===== src/rtl/blowfish128_pkg.sv =====
// Shared types and helpers for the Blowfish-128 round sequencer.
//   state_t  : sequencer FSM states
//   BLOCK_W  : full block width (two halves)
//   HALF_W   : Feistel half width
//   p_index  : round -> P-array index, reversed for decryption
package blowfish128_pkg;

  localparam int BLOCK_W = 128;
  localparam int HALF_W  = 64;

  typedef enum logic [2:0] {
    IDLE, XOR_P, F_RUN, F_CLR, FIN0, FIN1, DONE
  } state_t;

  // Encryption walks P[0..N+1]; decryption walks the same array backwards.
  function automatic int unsigned p_index(input int unsigned i,
                                          input logic        dir,
                                          input int unsigned num_rounds);
    return dir ? (num_rounds + 1 - i) : i;
  endfunction

endpackage


===== src/rtl/blowfish128_round_ctrl.sv =====
// Iterative Feistel round sequencer for the Blowfish-128 core. Drives the
// peer F-function instance and the P-array key store.
//
// Ports:
//   Clk, RstN          clock, async active-low reset
//   inValid/inReady    input block handshake (ready only in IDLE)
//   dataIn             input block {L,R}
//   Decrypt            direction, sampled at acceptance
//   outValid/outReady  result handshake
//   dataOut            result block {L,R}, held while stalled
//   pIdx / pKey        subkey index out, P[pIdx] back in the same cycle
//   fEnable/fX         F-function enable (low clears it) and input
//   fY/fValid          F-function result and its valid
//   busy               high outside IDLE
//
// Build option: BLOWFISH128_DECRYPT_EN enables the decrypt direction.
// Without it the Decrypt port is present but ignored (encrypt only).
module blowfish128_round_ctrl
  import blowfish128_pkg::*;
#(
  parameter int NUM_ROUNDS = 16,
  parameter int PIDX_W     = 5
) (
  input  logic               Clk,
  input  logic               RstN,
  input  logic               inValid,
  output logic               inReady,
  input  logic [BLOCK_W-1:0] dataIn,
  input  logic               Decrypt,
  output logic               outValid,
  input  logic               outReady,
  output logic [BLOCK_W-1:0] dataOut,
  output logic [PIDX_W-1:0]  pIdx,
  input  logic [HALF_W-1:0]  pKey,
  output logic               fEnable,
  output logic [HALF_W-1:0]  fX,
  input  logic [HALF_W-1:0]  fY,
  input  logic               fValid,
  output logic               busy
);

  state_t              state, state_nx;
  logic [HALF_W-1:0]   l_q, l_nx, r_q, r_nx;
  logic [PIDX_W-1:0]   round_q, round_nx;
  logic [PIDX_W-1:0]   pidx_q, pidx_nx;
  logic                dir_q, dir_nx, dir_in;
  logic                out_vld_q, out_vld_nx;
  logic [BLOCK_W-1:0]  dout_q, dout_nx;

`ifdef BLOWFISH128_DECRYPT_EN
  assign dir_in = Decrypt;
`else
  logic decrypt_unused;
  assign decrypt_unused = Decrypt;
  assign dir_in         = 1'b0;
`endif

  // Subkey index is only driven in the three key-consuming states and
  // otherwise holds, so the key store sees a stable address.
  always_comb begin
    pidx_nx = pidx_q;
    case (state)
      XOR_P: pidx_nx = PIDX_W'(p_index(32'(round_q), dir_q, unsigned'(NUM_ROUNDS)));
      FIN0:  pidx_nx = PIDX_W'(p_index(unsigned'(NUM_ROUNDS), dir_q, unsigned'(NUM_ROUNDS)));
      FIN1:  pidx_nx = PIDX_W'(p_index(unsigned'(NUM_ROUNDS + 1), dir_q, unsigned'(NUM_ROUNDS)));
      default: ;
    endcase
  end

  always_comb begin
    state_nx   = state;
    l_nx       = l_q;
    r_nx       = r_q;
    round_nx   = round_q;
    dir_nx     = dir_q;
    out_vld_nx = out_vld_q;
    dout_nx    = dout_q;
    case (state)
      IDLE: begin
        if (inValid) begin
          l_nx     = dataIn[BLOCK_W-1:HALF_W];
          r_nx     = dataIn[HALF_W-1:0];
          round_nx = '0;
          dir_nx   = dir_in;
          state_nx = XOR_P;
        end
      end
      XOR_P: begin
        l_nx     = l_q ^ pKey;
        state_nx = F_RUN;
      end
      F_RUN: begin
        // Round body fused with the half swap.
        if (fValid) begin
          l_nx     = r_q ^ fY;
          r_nx     = l_q;
          round_nx = round_q + 1'b1;
          state_nx = F_CLR;
        end
      end
      F_CLR: begin
        // One cycle with fEnable low flushes the F-function.
        state_nx = (round_q == PIDX_W'(NUM_ROUNDS)) ? FIN0 : XOR_P;
      end
      FIN0: begin
        // Undo the final swap and whiten the right half.
        l_nx     = r_q;
        r_nx     = l_q ^ pKey;
        state_nx = FIN1;
      end
      FIN1: begin
        l_nx       = l_q ^ pKey;
        dout_nx    = {l_q ^ pKey, r_q};
        out_vld_nx = 1'b1;
        state_nx   = DONE;
      end
      DONE: begin
        if (outReady) begin
          out_vld_nx = 1'b0;
          state_nx   = IDLE;
        end
      end
      default: state_nx = IDLE;
    endcase
  end

  always_ff @(posedge Clk or negedge RstN) begin
    if (!RstN) begin
      state     <= IDLE;
      l_q       <= '0;
      r_q       <= '0;
      round_q   <= '0;
      dir_q     <= 1'b0;
      pidx_q    <= '0;
      out_vld_q <= 1'b0;
      dout_q    <= '0;
    end else begin
      state     <= state_nx;
      l_q       <= l_nx;
      r_q       <= r_nx;
      round_q   <= round_nx;
      dir_q     <= dir_nx;
      pidx_q    <= pidx_nx;
      out_vld_q <= out_vld_nx;
      dout_q    <= dout_nx;
    end
  end

  // fEnable decodes from the state register, so reset drops it immediately.
  assign inReady  = RstN && (state == IDLE);
  assign busy     = (state != IDLE);
  assign fEnable  = (state == F_RUN);
  assign fX       = l_q;
  assign pIdx     = pidx_nx;
  assign outValid = out_vld_q;
  assign dataOut  = dout_q;

endmodule


===== config.mk =====
export PLATFORM = ihp-sg13g2
export DESIGN_NAME = blowfish128_round_ctrl
export DESIGN_NICKNAME = d
export VERILOG_FILES = /design/src/rtl/blowfish128_pkg.sv /design/src/rtl/blowfish128_round_ctrl.sv
export SDC_FILE = /design/constraint.sdc
export NUM_CORES = 1
export LEC_CHECK = 0
export BUFFER_PORTS_ARGS = -buffer_cell sg13g2_buf_4
export CAP_MARGIN = 20
export CORE_UTILIZATION = 30
export CTS_CLUSTER_SIZE = 8
export DETAILED_ROUTE_END_ITERATION = 12
export PLACE_DENSITY = 0.47
export SLEW_MARGIN = 10
export SYNTH_ARGS = -nofsm -noshare
export SYNTH_HDL_FRONTEND = slang
export SYNTH_SLANG_ARGS = --single-unit

===== constraint.sdc =====
create_clock -name Clk -period 1.5 [get_ports Clk]
set_input_delay 0.075 -clock Clk [delete_from_list [all_inputs] [get_ports Clk]]
set_output_delay 0.075 -clock Clk [all_outputs]
set_load 0.03 [all_outputs]

Word level (Yosys, flattened, before mapping):

Index checks and enable logic that the tools add are counted.
Widths: inputs -> output; s select.

* flip-flop bits (word level): 270
* output and inout bits: 201

* add/sub/neg operators: 1
* eq/ne operators: 10
* muxes and demuxes: 17
* bitwise operators: 2
* reduce and logical (&&, ||, !) cells: 13

Operators with widths (number)
* $mux 64: 4
* $pmux 64 s4: 1
* $pmux 64 s3: 1
* $xor 64x64->64: 2
* $pmux 3 s7: 1
* $pmux 5 s3: 1
* $mux 3: 4
* $reduce_and 3->1: 4
* $mux 5: 2
* $pmux 5 s2: 1
* $eq 3x3->1 const B: 3
* $eq 3x2->1 const B: 2
* $reduce_bool 3->1: 2
* $add 5x1->5 const B: 1
* $eq 5x5->1 const B: 1
* $ne 2x2->1 const B: 2
* $reduce_bool 2->1: 2
* $reduce_bool 4->1: 1
* $eq 3x1->1 const B: 1
* $logic_not 3->1: 1
* $ne 2x1->1 const B: 1
* $pmux 1 s2: 1
* $reduce_and 2->1: 1
* $reduce_or 2->1: 1
* other kinds (2): 2

Longest topological paths before layout:

Gate-level depths: netlist (run 1).

* word-level depth: 4
* mapped depth: 9

Worst setup path before layout (run 1):

Ideal clock, no wire load.

* path kind: flip-flop to flip-flop
* from: register state[2]
* to: register l_q[24] (netlist: fX[24])
* setup time: 0.129 ns
* arrival: 0.941 ns
* path slack: 0.430 ns
* cell stages (with the launch flop): 9
* buffers on the path: 4
* clock period less this slack: 1.070 ns
* cell sequence: dfrbpq_1 > buf_8 > buf_16 > or2_1 > buf_4 > buf_8 > nor2_2 > a221oi_1 > o21ai_1

* elaborated cells on any way between the ends: 11

RTL lines
* start, declared: line blowfish128_round_ctrl.sv:42 `state_t state, state_nx;`
* start signal, assigned: line blowfish128_round_ctrl.sv:138 `state <= state_nx;`
* $eq 3x2->1 (*)
* via fEnable: line blowfish128_round_ctrl.sv:35 `output logic fEnable,`
* $reduce_bool 4->1 (no line) or $ne 2x1->1 (tied branches)
* $reduce_and 3->1 (no line)
* end signal, assigned: line blowfish128_round_ctrl.sv:139 `l_q <= l_nx;`
* end, declared: line blowfish128_round_ctrl.sv:43 `logic [HALF_W-1:0] l_q, l_nx, r_q, r_nx;`

The timed path passes the listed nets; every way through them passes the cells marked *.
A chain may end at the register's enable or synchronous reset.

Worst setup path after layout (run 1):

* from: register state[1]
* to: register r_q[37]

* word-level cells in the longest chain between the ends: 3
* elaborated cells on any way between the ends: 8

RTL lines
* $eq 3x2->1 (tied with other cells): line blowfish128_round_ctrl.sv:78 `case (state)`
* $ne 2x1->1 (no line) (tied with other cells)
* $reduce_and 3->1 (no line)
* end signal, assigned: line blowfish128_round_ctrl.sv:140 `r_q <= r_nx;`
* end, declared: line blowfish128_round_ctrl.sv:43

Parallel ways exist; a longest one is shown, timed or not.

==> results.md, run 1 <==
- CTS built an H-tree with a depth of 3.
- The number of max-fanout violations in the final report is 0.
- Summing all placed instances gives a cell area of 37500 µm².
- The mean number of vias per cell is 6.07.
- The clock tree from TritonCTS is built.
- The critical path launch point type is a register.
- The die boundary height is between 300 and 400 µm.
- The number of synthesized register bits is between 200 and 300.
- The time the final worst path needs with I/O delays and setup is about 1.4 ns.
- The count of unresolved DRC violations after routing is 0.
- The capturing point of the worst reg2reg path is r_q[37].
- Counting every net in the synthesized netlist gives 2234.
- The tightest slew margin relative to the limit is between 80% and 90%.
- In the synthesized netlist, the cells that appear most often are 270 x dfrbpq_1, 241 x o21ai_1, 161 x a22oi_1, 139 x nand2_1, 125 x buf_1.
- The number of distinct library cells after synthesis is 32.
- The worst setup path is captured at a register.
- For this run, the share of the core covered by cells in the final layout is approximately two fifths.
- In this run the deepest clock path goes through 3 buffers.
- On the final layout, the worst clock skew is 0.0118 ns.
- In the global route stage, overall resource usage came out at 9.81%.
- After synthesis the cells add up to 30900 µm².
- In this run the core area contains between 80 and 90 standard-cell rows.
- The area growth from synthesis to layout is 30.1%.
- The clock transition at the registers of the reported paths is 0.03 ns.
- Of the available clock period, the critical path in the final layout requires roughly 90%.
- The non-filler instance count after layout is 2573.
- The share of layout cells above drive strength 1 is between 20% and 30%.
- After detailed routing, the average wire length per cell comes to 37.7 µm.
- The tree built by TritonCTS fans out to between 200 and 300 sinks.
- For the worst flop-to-flop path, the logic depth is 9.
- The number of antenna violations at the first check in global routing is 0.
- For the worst-skew pair, the clock arrives at the later sink with an insertion delay of around 0.28 ns.
- Setup slack on the critical path of the routed design comes to between 0.1 and 0.15 ns.
- In this run the clock root is driven by a buf_16.
- The portion of the post-synthesis area used by sequential elements is 42.9%.
- The finished cells cover approximately 40000 µm².
- The most used flip-flop cell after synthesis is dfrbpq_1.
- The cell taking the most area after synthesis is dfrbpq_1.
- Entering global routing, the biggest net connects 9 pins.
- The upper clock frequency limit is 719 MHz.
- The power density over cell area is about 1100 nW/µm².
- The number of slew-limit violations in the final report is 0.
- In this run, CTS created clock tree buffers numbering 43.
- Global routing finished with a remaining overflow of 0.
- After technology mapping, the gate count stands at around 2k.
- The capture point of the critical path is r_q[37].
- The pre-CTS worst setup slack is about 0.028 ns.
- Across the run, the number of max-cap violations was 0.
- The area of the core is around 100000 µm².
- The routability congestion estimate from global placement is between 0.5 and 0.6.
- The count of pins on the block boundary is about 460.
- Measured along the x axis, the die boundary spans 356 µm.
- The number of placed instances, taps included, is roughly 2.5k.
- By instance count, the leading cell after synthesis is dfrbpq_1.
- The first TritonRoute pass finished after 5 iterations.
- The setup slack of the worst register-to-register path is 0.11 ns.
- The share of synthesized area in the top cell type comes to 42.9%.
- The final-stage net count is 2830.
- The vias after detailed routing is around 16k.
- Setup repair after global routing could not meet its margin everywhere.
- The via count of the first global-routing pass came to approximately 17k.
- The HPWL after detailed placement is a little under 80000 µm.
- Counting the fill cells in the layout gives roughly 6.4k.
- By area the synthesized netlist is led by dfrbpq_1 43%, o21ai_1 7.1%, a22oi_1 5.7%.
- The worst min-delay path category is primary input to register.
- The initial utilization of the core area, before any placement, comes to 30.4%.
- Along the worst path, the maximum fanout reaches 8.
- The count of inserted tapcells is 0.
- The die footprint is ~130000 µm².
- The first global-routing pass estimated 139000 µm of wire.
- The number of hold-slack violations in the final timing report is 0.
- 0 antenna diodes ended up in the layout.
- The maximum ir drop on the vdd rail is about 0.033 V.
- The sum of routed wire length over all layers is 97000 µm.
- Input and output buffers added on the ports amount to around 460.
- The total negative setup slack is 0 ns.
- The detailed router's first-iteration violation count is 720.
- Data arrives at the worst endpoint at around 1.5 ns.
- The startpoint of the worst register-to-register path is state[1].
- The leakage dissipation is 4140 nW.
- The worst hold path cell count is 3.
- For this run, the number of Yosys warnings is 1.
- The start point of the critical path is state[1].
- The slew at the pin with the worst max-slew slack is 0.321 ns.
- The start-to-end type of the worst setup path is register to register.
- The run finished with clean final reports.
- The per-instance average area after synthesis is roughly 16 µm².
- STA puts the critical path data required time at about 1.6 ns.
- Setup violations remaining at the end of the flow were counted as 0.
- The count of nets left with antenna violations once routing finished came out at 0.
cells in the final DEF (no fill, tap or decap), types with 111 or more instances in the layout:
cell,n
a21o_1,122
a22oi_1,161
buf_1,202
buf_4,482
dfrbpq_1,268
inv_1,120
nand2_1,139
nor2_1,120
o21ai_1,241
or2_1,111
cells by family after synthesis:
| logic type | count (synthesis) | share of synthesized area [%] |
|---|---|---|
| multiplexers | 70 | 4.12 |
| buffers and inverters | 376 | 11.8 |
| flip-flops | 270 | 42.9 |
| AND/OR/NAND/NOR | 554 | 15.5 |
| AO/OA/AOI/OAI | 585 | 20.2 |
| XOR/XNOR | 117 | 5.50 |
how the worst min path moves through the flow:
stage / endpoint / slack (ns) / start
after floorplan: round_q[2] / 0.15 / inValid
after global placement: round_q[2] / 0.25 / inValid
after detailed placement: round_q[2] / 0.25 / inValid
after CTS: fX[33] / 0.0003 / dataIn[97]
after global routing: fX[33] / 0.005 / dataIn[97]
final: dataOut[71] / 0.06 / pKey[7]
power breakdown:
part / switching (W) / total [W] / internal [W]
clock network: 0.00248 / 0.00723 / 0.00475
logic: 0.0101 / 0.0181 / 0.00801
registers: 0.00237 / 0.0169 / 0.0146
total: 0.0149 / 0.0422 / 0.0273
registers in the layout, summed over array words and instances (netlist names):
register and flops:
outValid 1, dataOut 128, r_q 64, round_q 5, pidx_q 5, state 3, fX 64
final cells by class:
cell class	count	area [µm²]	area share (%)
Clock inverter	1	7.26	0.0181
Clock buffer	49	2220	5.53
Multi-Input combinational cell	1326	14000	34.8
Sequential cell	270	13200	32.9
Timing Repair Buffer	805	10000	25.0
Inverter	122	671	1.67
worst max-delay path, cell delays in order (launching register included):
cell and delay [ns]:
dfrbpq_2 0.22, buf_2 0.15, buf_1 0.15, buf_8 0.11, buf_1 0.11, buf_1 0.14, or2_1 0.11, o21ai_1 0.05
a21o_1 0.13, o21ai_1 0.08
layer usage:
layer / global-route usage, % / wire length, µm / up-vias
Metal3: 19.6 / 53300 / 210
Metal2: 19.5 / 42500 / 7329
Metal1: - / - / 8078
Metal4: 0.0267 / 1040 / 8
Metal5: 0 / 36 / -
metrics by stage:
step           power [W]  hold WS [ns]
3_5_place_dp      0.0349         0.251
2_1_floorplan     0.0280         0.147
3_3_place_gp      0.0348         0.250
5_1_grt           0.0445       0.00452
4_1_cts           0.0424      0.000261
6_report          0.0422        0.0613
what timing repair did:
action / in CTS / in global routing
pin swaps: 5 / 1
hold buffers: 16 / 1
resized for setup: 6 / 9
setup buffers: 5 / 3
endpoints found under the hold margin: 16 / 1
setup endpoints to repair: 8 / 78
Power figures use the tool's default switching activity.
==> run 2: changes to the inputs <==
ABC_AREA = 1   (was default)
PLACE_DENSITY = 0.48   (was 0.47)
==> run 2 against run 1 <==
Critical path depth grew 2. Clock-buffer cell count is the same. First-iteration DRC count shrank 17%. Clock power shrank 0.6%. Register-to-register slack is essentially flat. Largest cell class is now registers. Final cell count is essentially flat. Clock skew shrank 0.0065 ns. Critical path type unchanged. Core utilization grew 0.59 points. Synthesized cell count shrank 2.0%. Via count shrank 9.2%. Synthesized area shrank 4.6%. Cell area shrank 3.1%.
==> results.md, run 2 <==
- The run finished with clean final reports.
- The fraction of power spent switching nets is 34.5% (-0.83 points).
- The maximum number of pins on one net before global-route repair was 9 (unchanged).
- The combinational power share is 39.8% (-3.0 points).
- The upper clock frequency limit is 717 MHz (-0.29%).
- The pre-CTS worst setup slack is 0.0346 ns (+0.00656 ns).
- The horizontal die dimension was 348 µm (-2.1%).
- The area share of the leading cell type in the synthesized netlist is 44.9% (+2.1 points).
- The post-layout instance area came to 38900 µm² (-3.1%).
- The critical path arrival is 1.55 ns (+0.02 ns).
- The relative contribution of the clock network to total power came to 19.4% (+2.3 points).
- The vias after detailed routing came to 14.2k (-9.2%).
- The sum of routed wire length over all layers came to 86400 µm (-11%).
- The count of antenna-violating nets left after detailed routing is 0 (unchanged).
- The mean number of vias per cell is 5.52 (-9.2%).
- The register share of total power came to 40.8% (+0.7 points).
- The synthesis warning total is 1 (unchanged).
- The wire length of the first global-routing pass came to 125000 µm (-9.9%).
- The non-filler instance count after layout was 2571 (-0.078%).
- The critical path launch point type is a register.
- The number of core rows is 82 (-2.4%).
- The post-layout worst setup margin is 0.106 ns (-0.00404 ns).
- The critical-path maximum fanout came to 7 (-1).
- The initial cell density of the core is 30.3% (about the same).
- The most used flip-flop cell after synthesis is dfrbpq_1.
- The share of the clock period used by the worst path after layout is 92.9% (+0.27 points).
- The origin of the worst min-delay path is dataIn[8].
- The cell internal power dissipation is 0.0243 W (-11%).
- The count of inserted tapcells was 0 (unchanged).
- The routability congestion estimate from global placement is 0.573 (-2.2%).
- The share of layout cells above drive strength 1 came to 31.3% (+6.2 points).
- The Metal2 layer wirelength in the final routing was 45600 µm (+7.1%).
- The per-instance average area after synthesis is 15.2 µm² (-2.6%).
- The worst hold path cell count is 5 (+2).
- The number of hold-slack violations in the final timing report is 0 (unchanged).
- The power spent charging and discharging nets is 0.0128 W (-14%).
- The worst setup path is captured at a register.
- The routed wire length on Metal3 is 39600 µm (-26%).
- The layout overhead on the synthesized area is 32.1%.
- The critical path is of the register to register type.
- The number of I/O port buffers is 461 (unchanged).
- The flip-flop count of the largest register after layout is 128 (unchanged).
- The destination of the worst hold path is r_q[8].
- The signal on the critical path passes through nor2_2, nand2_2, buf_4, buf_8, buf_2, buf_1, nor2_1, nor2_1, nand2_1, nand2_1, nand2_1.
- By area the synthesized netlist is led by dfrbpq_1 45%, nand2_1 11%, a21oi_1 6.9%.
- The number of synthesized register bits is 270 (unchanged).
- The time the final worst path needs with I/O delays and setup came to 1.39 ns (+0.00404 ns).
- The cell with the most instances after synthesis is nand2_1.
- The leakage dissipation is 3930 nW (-5.1%).
- The wire length on Metal4 was 1220 µm (+17%).
- Leaving out fill and tap cells, the most frequent cells in the layout are 474 x buf_4, 457 x nand2_1, 268 x dfrbpq_1.
- The final-stage net count is 2828 (-0.071%).
- The via count of the first global-routing pass is 15.3k (-8.9%).
- The clock latency at the later pin of the worst-skew pair is 0.28 ns (about the same).
- The count of H-tree levels built during CTS is 3 (unchanged).
- The post-synthesis net count is 2194 (-1.8%).
- The worst reg2reg path depth was 11 (+2).
- The overflow left after global routing is 0 (unchanged).
- The maximum ir drop on the vdd rail is 0.0384 V (+15%).
- The largest stage delay on the critical path is 0.23 ns (about the same).
- The tightest slew margin relative to the limit is 89.1% (+1.9 points).
- The number of max-fanout violations in the final report came to 0 (unchanged).
- The slowest stage of the critical path belongs to the cell dfrbpq_1.
- The die boundary height is 348 µm (-2.1%).
- The mapped cell area is 29400 µm² (-4.6%).
- The slew at the pin with the worst max-slew slack was 0.272 ns (-0.0484 ns).
- The max-cap violation count is 0 (unchanged).
- The number of antenna violations at the first check in global routing is 0 (unchanged).
- The count of unresolved DRC violations after routing was 0 (unchanged).
- The most common cell after layout, fill and taps aside is buf_4.
- The global routing usage summed across all routing layers is 9.20% (-0.62 points).
- The cell that appears most often on the critical path is nand2_1.
- The area of the core came to 97000 µm² (-4.6%).
- The detailed-route wire length per cell is 33.6 µm (-11%).
- The number of buffers inserted during clock tree synthesis is 43 (unchanged).
- The post-layout utilization of the core is 40.1% (+0.59 points).
- The clock transition at the registers of the reported paths came to 0.03 ns (about the same).
- The setup slack of the worst register-to-register path is 0.11 ns (about the same).
- The post-detailed-placement cell area is 35900 µm² (-4.4%).
- The critical path data required time came to 1.66 ns (+0.02 ns).
- The cell count after synthesis came to 1932 (-2.0%).
- The number of buffers between clock root and the deepest sink came to 3 (unchanged).
- The cell taking the most area after synthesis is dfrbpq_1.
- The diode insertion count for antenna repair came to 0 (unchanged).
- The number of setup violations in the final report is 0 (unchanged).
- The capturing point of the worst reg2reg path is fX[51].
- Counting instances in the post-synthesis netlist gives the leading cell types as 457 x nand2_1, 270 x dfrbpq_1, 237 x nor2_1, 224 x a21oi_1, 140 x nand2_2.
- TritonCTS built the clock tree.
- The number of cells after detailed placement is 2474 (-0.96%).
- The power density over cell area is 952 nW/µm² (-9.5%).
- The startpoint of the worst register-to-register path is state[2].
- The worst min-delay path category is primary input to register.
- The number of detailed-route iterations in the first pass is 4 (-1).
- The post-DP HPWL is 70700 µm (-10%).
- The count of pins on the block boundary came to 463 (unchanged).
- The power after layout came to 0.0370 W (-12%).
- The buffer cell driving the clock tree root is buf_16.
- The final setup skew is 0.00527 ns (-0.00650 ns).
- The number of distinct library cells after synthesis is 30 (-6.3%).
- The number of clock sinks seen by CTS was 270 (unchanged).
- Setup repair after global routing could not meet its margin everywhere.
- The detailed router's first-iteration violation count is 596 (-17%).
- The portion of the post-synthesis area used by sequential elements is 44.9% (+2.1 points).
- The die footprint was 121000 µm² (-4.2%).
- The number of slew-limit violations in the final report is 0 (unchanged).
## run 2: cells by family (layout without fill, tap and decap cells)
| kind of cell | Yosys count | after routing | share of synthesized area (%) |
|---|---|---|---|
| AO/OA/AOI/OAI | 244 | 244 | 7.76 |
| AND/OR/NAND/NOR | 987 | 987 | 27.3 |
| XOR/XNOR | 128 | 128 | 6.31 |
| multiplexers | 47 | 47 | 2.90 |
| buffers and inverters | 256 | 895 | 10.8 |
| flip-flops | 270 | 270 | 44.9 |
## run 2: critical path: cells and delay by family, from the launching register on
family                 cells  cell delay (ns)
AND/OR/NAND/NOR            7             0.54
buffers and inverters      4             0.49
flip-flops                 1             0.23
## run 2: worst max-delay path by stage
stage / from / end / depth (start not counted)
after floorplan: state[2] / r_q[57] / 11
after global placement: state[1] / r_q[16] / 10
after detailed placement: state[1] / r_q[40] / 9
after CTS: state[2] / fEnable / 6
after global routing: state[2] / fX[51] / 11
final: state[2] / fX[51] / 11
## run 2: area by class of cell
| class | count | area, µm² |
|---|---|---|
| sequential | 270 | 13200 |
| timing repair buffer | 743 | 9790 |
| multi-input combinational | 1406 | 13000 |
| clock inverter | 1 | 7.26 |
| fill | 6103 | 58100 |
| clock buffer | 49 | 2220 |
| inverter | 102 | 597 |
## run 2: power by group through the flow
stage                     clock network [W]  registers (W)  logic [W]
after floorplan                           0         0.0156    0.00973
after global placement                    0         0.0152     0.0147
after detailed placement                  0         0.0152     0.0148
after CTS                           0.00727         0.0151     0.0149
after global routing                0.00756         0.0154     0.0164
final                               0.00719         0.0151     0.0147
## run 2: metal layers
metal / GRT usage [%] / part of all wire (%)
Metal2: 21.9 / 53
Metal3: 15.4 / 46
Metal4: 0.101 / 1.4
Metal5: 0 / 0
## run 2: timing repair
action                                  in CTS  in global routing
endpoints found under the setup margin       3                 68
resized for setup                            2                 13
hold endpoints to repair                    41                  3
pin swaps                                    1                  2
setup buffers                                0                  3
hold buffers                                41                  3
## run 2: through the flow
step | setup TNS, ns | hold slack, ns
2_1_floorplan | 0 | 0.172
3_3_place_gp | 0 | 0.294
3_5_place_dp | 0 | 0.291
4_1_cts | 0 | 0.000924
5_1_grt | -0.0656 | 0.00221
6_report | 0 | 0.0451
==> run 3: changes to the inputs <==
CAP_MARGIN = default   (was 20)
CORE_MARGIN = 20   (was default)
==> run 3 against run 2 <==
Global-route usage is 0.33 points lower. Highest routed layer is now Metal5. Sequential power is essentially flat. Clock skew hardly changed. Clock power is 0.6% lower. Non-clock buffer count down 10.
==> results.md, run 3 (synthesis results as in run 2) <==
- The leakage dissipation came to 3930 nW (about the same).
- The clock transition at the registers of the reported paths is 0.02 ns (about the same).
- The share of the clock period used by the worst path after layout was 91.3% (-1.7 points).
- The sum of routed wire length over all layers is 85600 µm (-0.85%).
- The number of buffers inserted during clock tree synthesis came to 43 (unchanged).
- STA classifies the critical path endpoint as a register.
- The largest stage delay on the critical path is 0.26 ns (+0.03 ns).
- Walking the worst path, the cells encountered are nor2_2, nand2_2, inv_8, buf_1, a21oi_1, nand2_1, nand2_1, nand2_1.
- The power after layout came to 0.0371 W (+0.28%).
- By startpoint and endpoint, the worst setup path is classified as register to register.
- The number of detailed-route iterations in the first pass is 4 (unchanged).
- The number of buffers between clock root and the deepest sink is 3 (unchanged).
- The diode insertion count for antenna repair is 0 (unchanged).
- The maximum ir drop on the vdd rail is 0.0326 V (-15%).
- The flow ran to the end, and the final reports show no timing, DRC or antenna violations.
- The routability congestion estimate from global placement was 0.613 (+7.1%).
- The final setup skew came to 0.00524 ns (-0.0000248 ns).
- The layout overhead on the synthesized area is 31.1%.
- The initial cell density of the core is 30.3% (unchanged).
- The number of I/O port buffers came to 461 (unchanged).
- The count of pins on the block boundary is 463 (unchanged).
- The number of hold-slack violations in the final timing report is 0 (unchanged).
- The final-stage net count is 2818 (-0.35%).
- The flip-flop count of the largest register after layout is 128 (unchanged).
- The upper clock frequency limit was 730 MHz (+1.8%).
- The count of inserted tapcells was 0 (unchanged).
- The number of slew-limit violations in the final report is 0 (unchanged).
- The power spent charging and discharging nets is 0.0127 W (-0.26%).
- TritonCTS built the clock tree.
- The fraction of power spent switching nets is 34.3% (-0.19 points).
- The horizontal die dimension was 353 µm (+1.4%).
- The area of the core is 97000 µm² (unchanged).
- The max-cap violation count was 0 (unchanged).
- The buffer cell driving the clock tree root is buf_16.
- The path class of the tightest hold or removal check is primary input to register.
- The global routing usage summed across all routing layers is 8.86% (-0.33 points).
- The cell type of the slowest stage on the worst timing path is buf_1.
- The number of max-fanout violations in the final report is 0 (unchanged).
- The detailed router's first-iteration violation count was 409 (-31%).
- The number of clock sinks seen by CTS came to 270 (unchanged).
- The count of H-tree levels built during CTS is 3 (unchanged).
- The post-DP HPWL came to 71100 µm (+0.59%).
- The power density over cell area is 962 nW/µm² (+1.1%).
- The mean number of vias per cell is 5.38 (-2.5%).
- The vias after detailed routing came to 13.8k (-2.9%).
- The critical path data required time was 1.66 ns (about the same).
- The time the final worst path needs with I/O delays and setup is 1.37 ns (-0.0251 ns).
- The count of antenna-violating nets left after detailed routing was 0 (unchanged).
- Counting stages on the worst path, the most repeated cell is nand2_1.
- In the layout the commonest cells are 479 x buf_4, 457 x nand2_1, 268 x dfrbpq_1.
- The critical-path maximum fanout is 8 (+1).
- The via count of the first global-routing pass is 15.6k (+1.6%).
- The combinational power share was 40.1% (+0.3 points).
- The total negative setup slack is 0 ns (unchanged).
- The share of layout cells above drive strength 1 was 31.4% (about the same).
- The number of core rows is 82 (unchanged).
- The count of unresolved DRC violations after routing came to 0 (unchanged).
- The most common cell after layout, fill and taps aside is buf_4.
- The detailed-route wire length per cell is 33.4 µm (-0.47%).
- The number of filler cells placed in the layout is 6157 (+0.88%).
- The wire length of the first global-routing pass is 124000 µm (-0.52%).
- The number of antenna violations at the first check in global routing is 0 (unchanged).
- The die footprint is 125000 µm² (+2.9%).
- The overflow left after global routing is 0 (unchanged).
- The die boundary height was 353 µm (+1.4%).
- The cell internal power dissipation is 0.0244 W (+0.56%).
- The worst reg2reg path depth is 8 (-3).
- The clock latency at the later pin of the worst-skew pair came to 0.27 ns (about the same).
- The number of setup violations in the final report was 0 (unchanged).
- The relative contribution of the clock network to total power is 19.3% (about the same).
- The maximum number of pins on one net before global-route repair was 9 (unchanged).
- The register share of total power is 40.6% (-0.2 points).
- Setup repair after global routing left no endpoint under its margin.
- STA classifies the critical path startpoint as a register.
- The worst hold path cell count was 5 (unchanged).
- The slew at the pin with the worst max-slew slack came to 0.381 ns (+0.109 ns).
- The post-layout worst setup margin is 0.131 ns (+0.0251 ns).
- The critical path arrival is 1.53 ns (-0.02 ns).
- The pre-CTS worst setup slack is -0.108 ns (-0.143 ns).
- The tightest slew margin relative to the limit is 84.8% (-4.3 points).
==> run 3: cell count changes in the layout (fill, tap and decap cells not counted), sizes merged <==
cell         previous run  this run
dlygate4sd3            44        22
buf                   748       760
==> run 3: through the flow <==
stage	hold slack, ns	util [%]	cell area, µm²	instances
after floorplan	0.172	-	29400	1932
after global placement	0.297	37.0	35900	2481
after detailed placement	0.296	37.0	35900	2482
after CTS	0.0000345	39.8	38600	2558
after global routing	0.00304	39.8	38600	2561
final	0.0512	39.8	38600	2561
==> run 3: path summary, 6_finish.rpt <==
check                            start          end  slack [ns]
min in group asynchronous         RstN      r_q[27]        0.40
setup reg to reg              state[2]       fX[36]        0.13
hold reg to reg            dataOut[30]  dataOut[30]        0.31
max in group asynchronous         RstN       r_q[7]        0.49
setup / recovery              state[2]       fX[36]        0.13
hold / removal              dataIn[58]      r_q[58]        0.05
==> run 3: power by group through the flow <==
stage	Combinational (W)	Clock (W)	Sequential (W)
5_1_grt	0.0165	0.00752	0.0154
6_report	0.0149	0.00715	0.0151
3_3_place_gp	0.0149	0	0.0151
4_1_cts	0.0151	0.00724	0.0151
2_1_floorplan	0.00973	0	0.0156
3_5_place_dp	0.0150	0	0.0151
==> run 3: metal layers <==
metal | GRT usage [%] | vias up | wire [µm]
Metal3 | 17.6 | 52 | 46500
Metal4 | 0.00672 | 2 | 224
Metal5 | 0 | - | 132
Metal2 | 17.7 | 6272 | 38800
Metal1 | - | 7441 | -
==> run 3: cell type report <==
class | count | area, µm² | area share [%]
sequential | 270 | 13200 | 34.3
multi-input combinational | 1406 | 13000 | 33.8
timing repair buffer | 733 | 9490 | 24.6
clock buffer | 49 | 2220 | 5.76
inverter | 102 | 597 | 1.55
clock inverter | 1 | 7.26 | 0.0188
==> run 3: critical path, delay by kind of cell, from the launching register on <==
family                 cells  cell delay, ns
AND/OR/NAND/NOR            5            0.50
buffers and inverters      2            0.36
flip-flops                 1            0.22
AO/OA/AOI/OAI              1            0.17
==> run 3: repair_timing <==
item / in CTS / in global routing
hold endpoints to repair: 23 / 0
setup buffers: 4 / 3
resized for setup: 2 / 5
pin swaps: 3 / 2
setup endpoints to repair: 12 / 30
hold buffers: 22 / 0
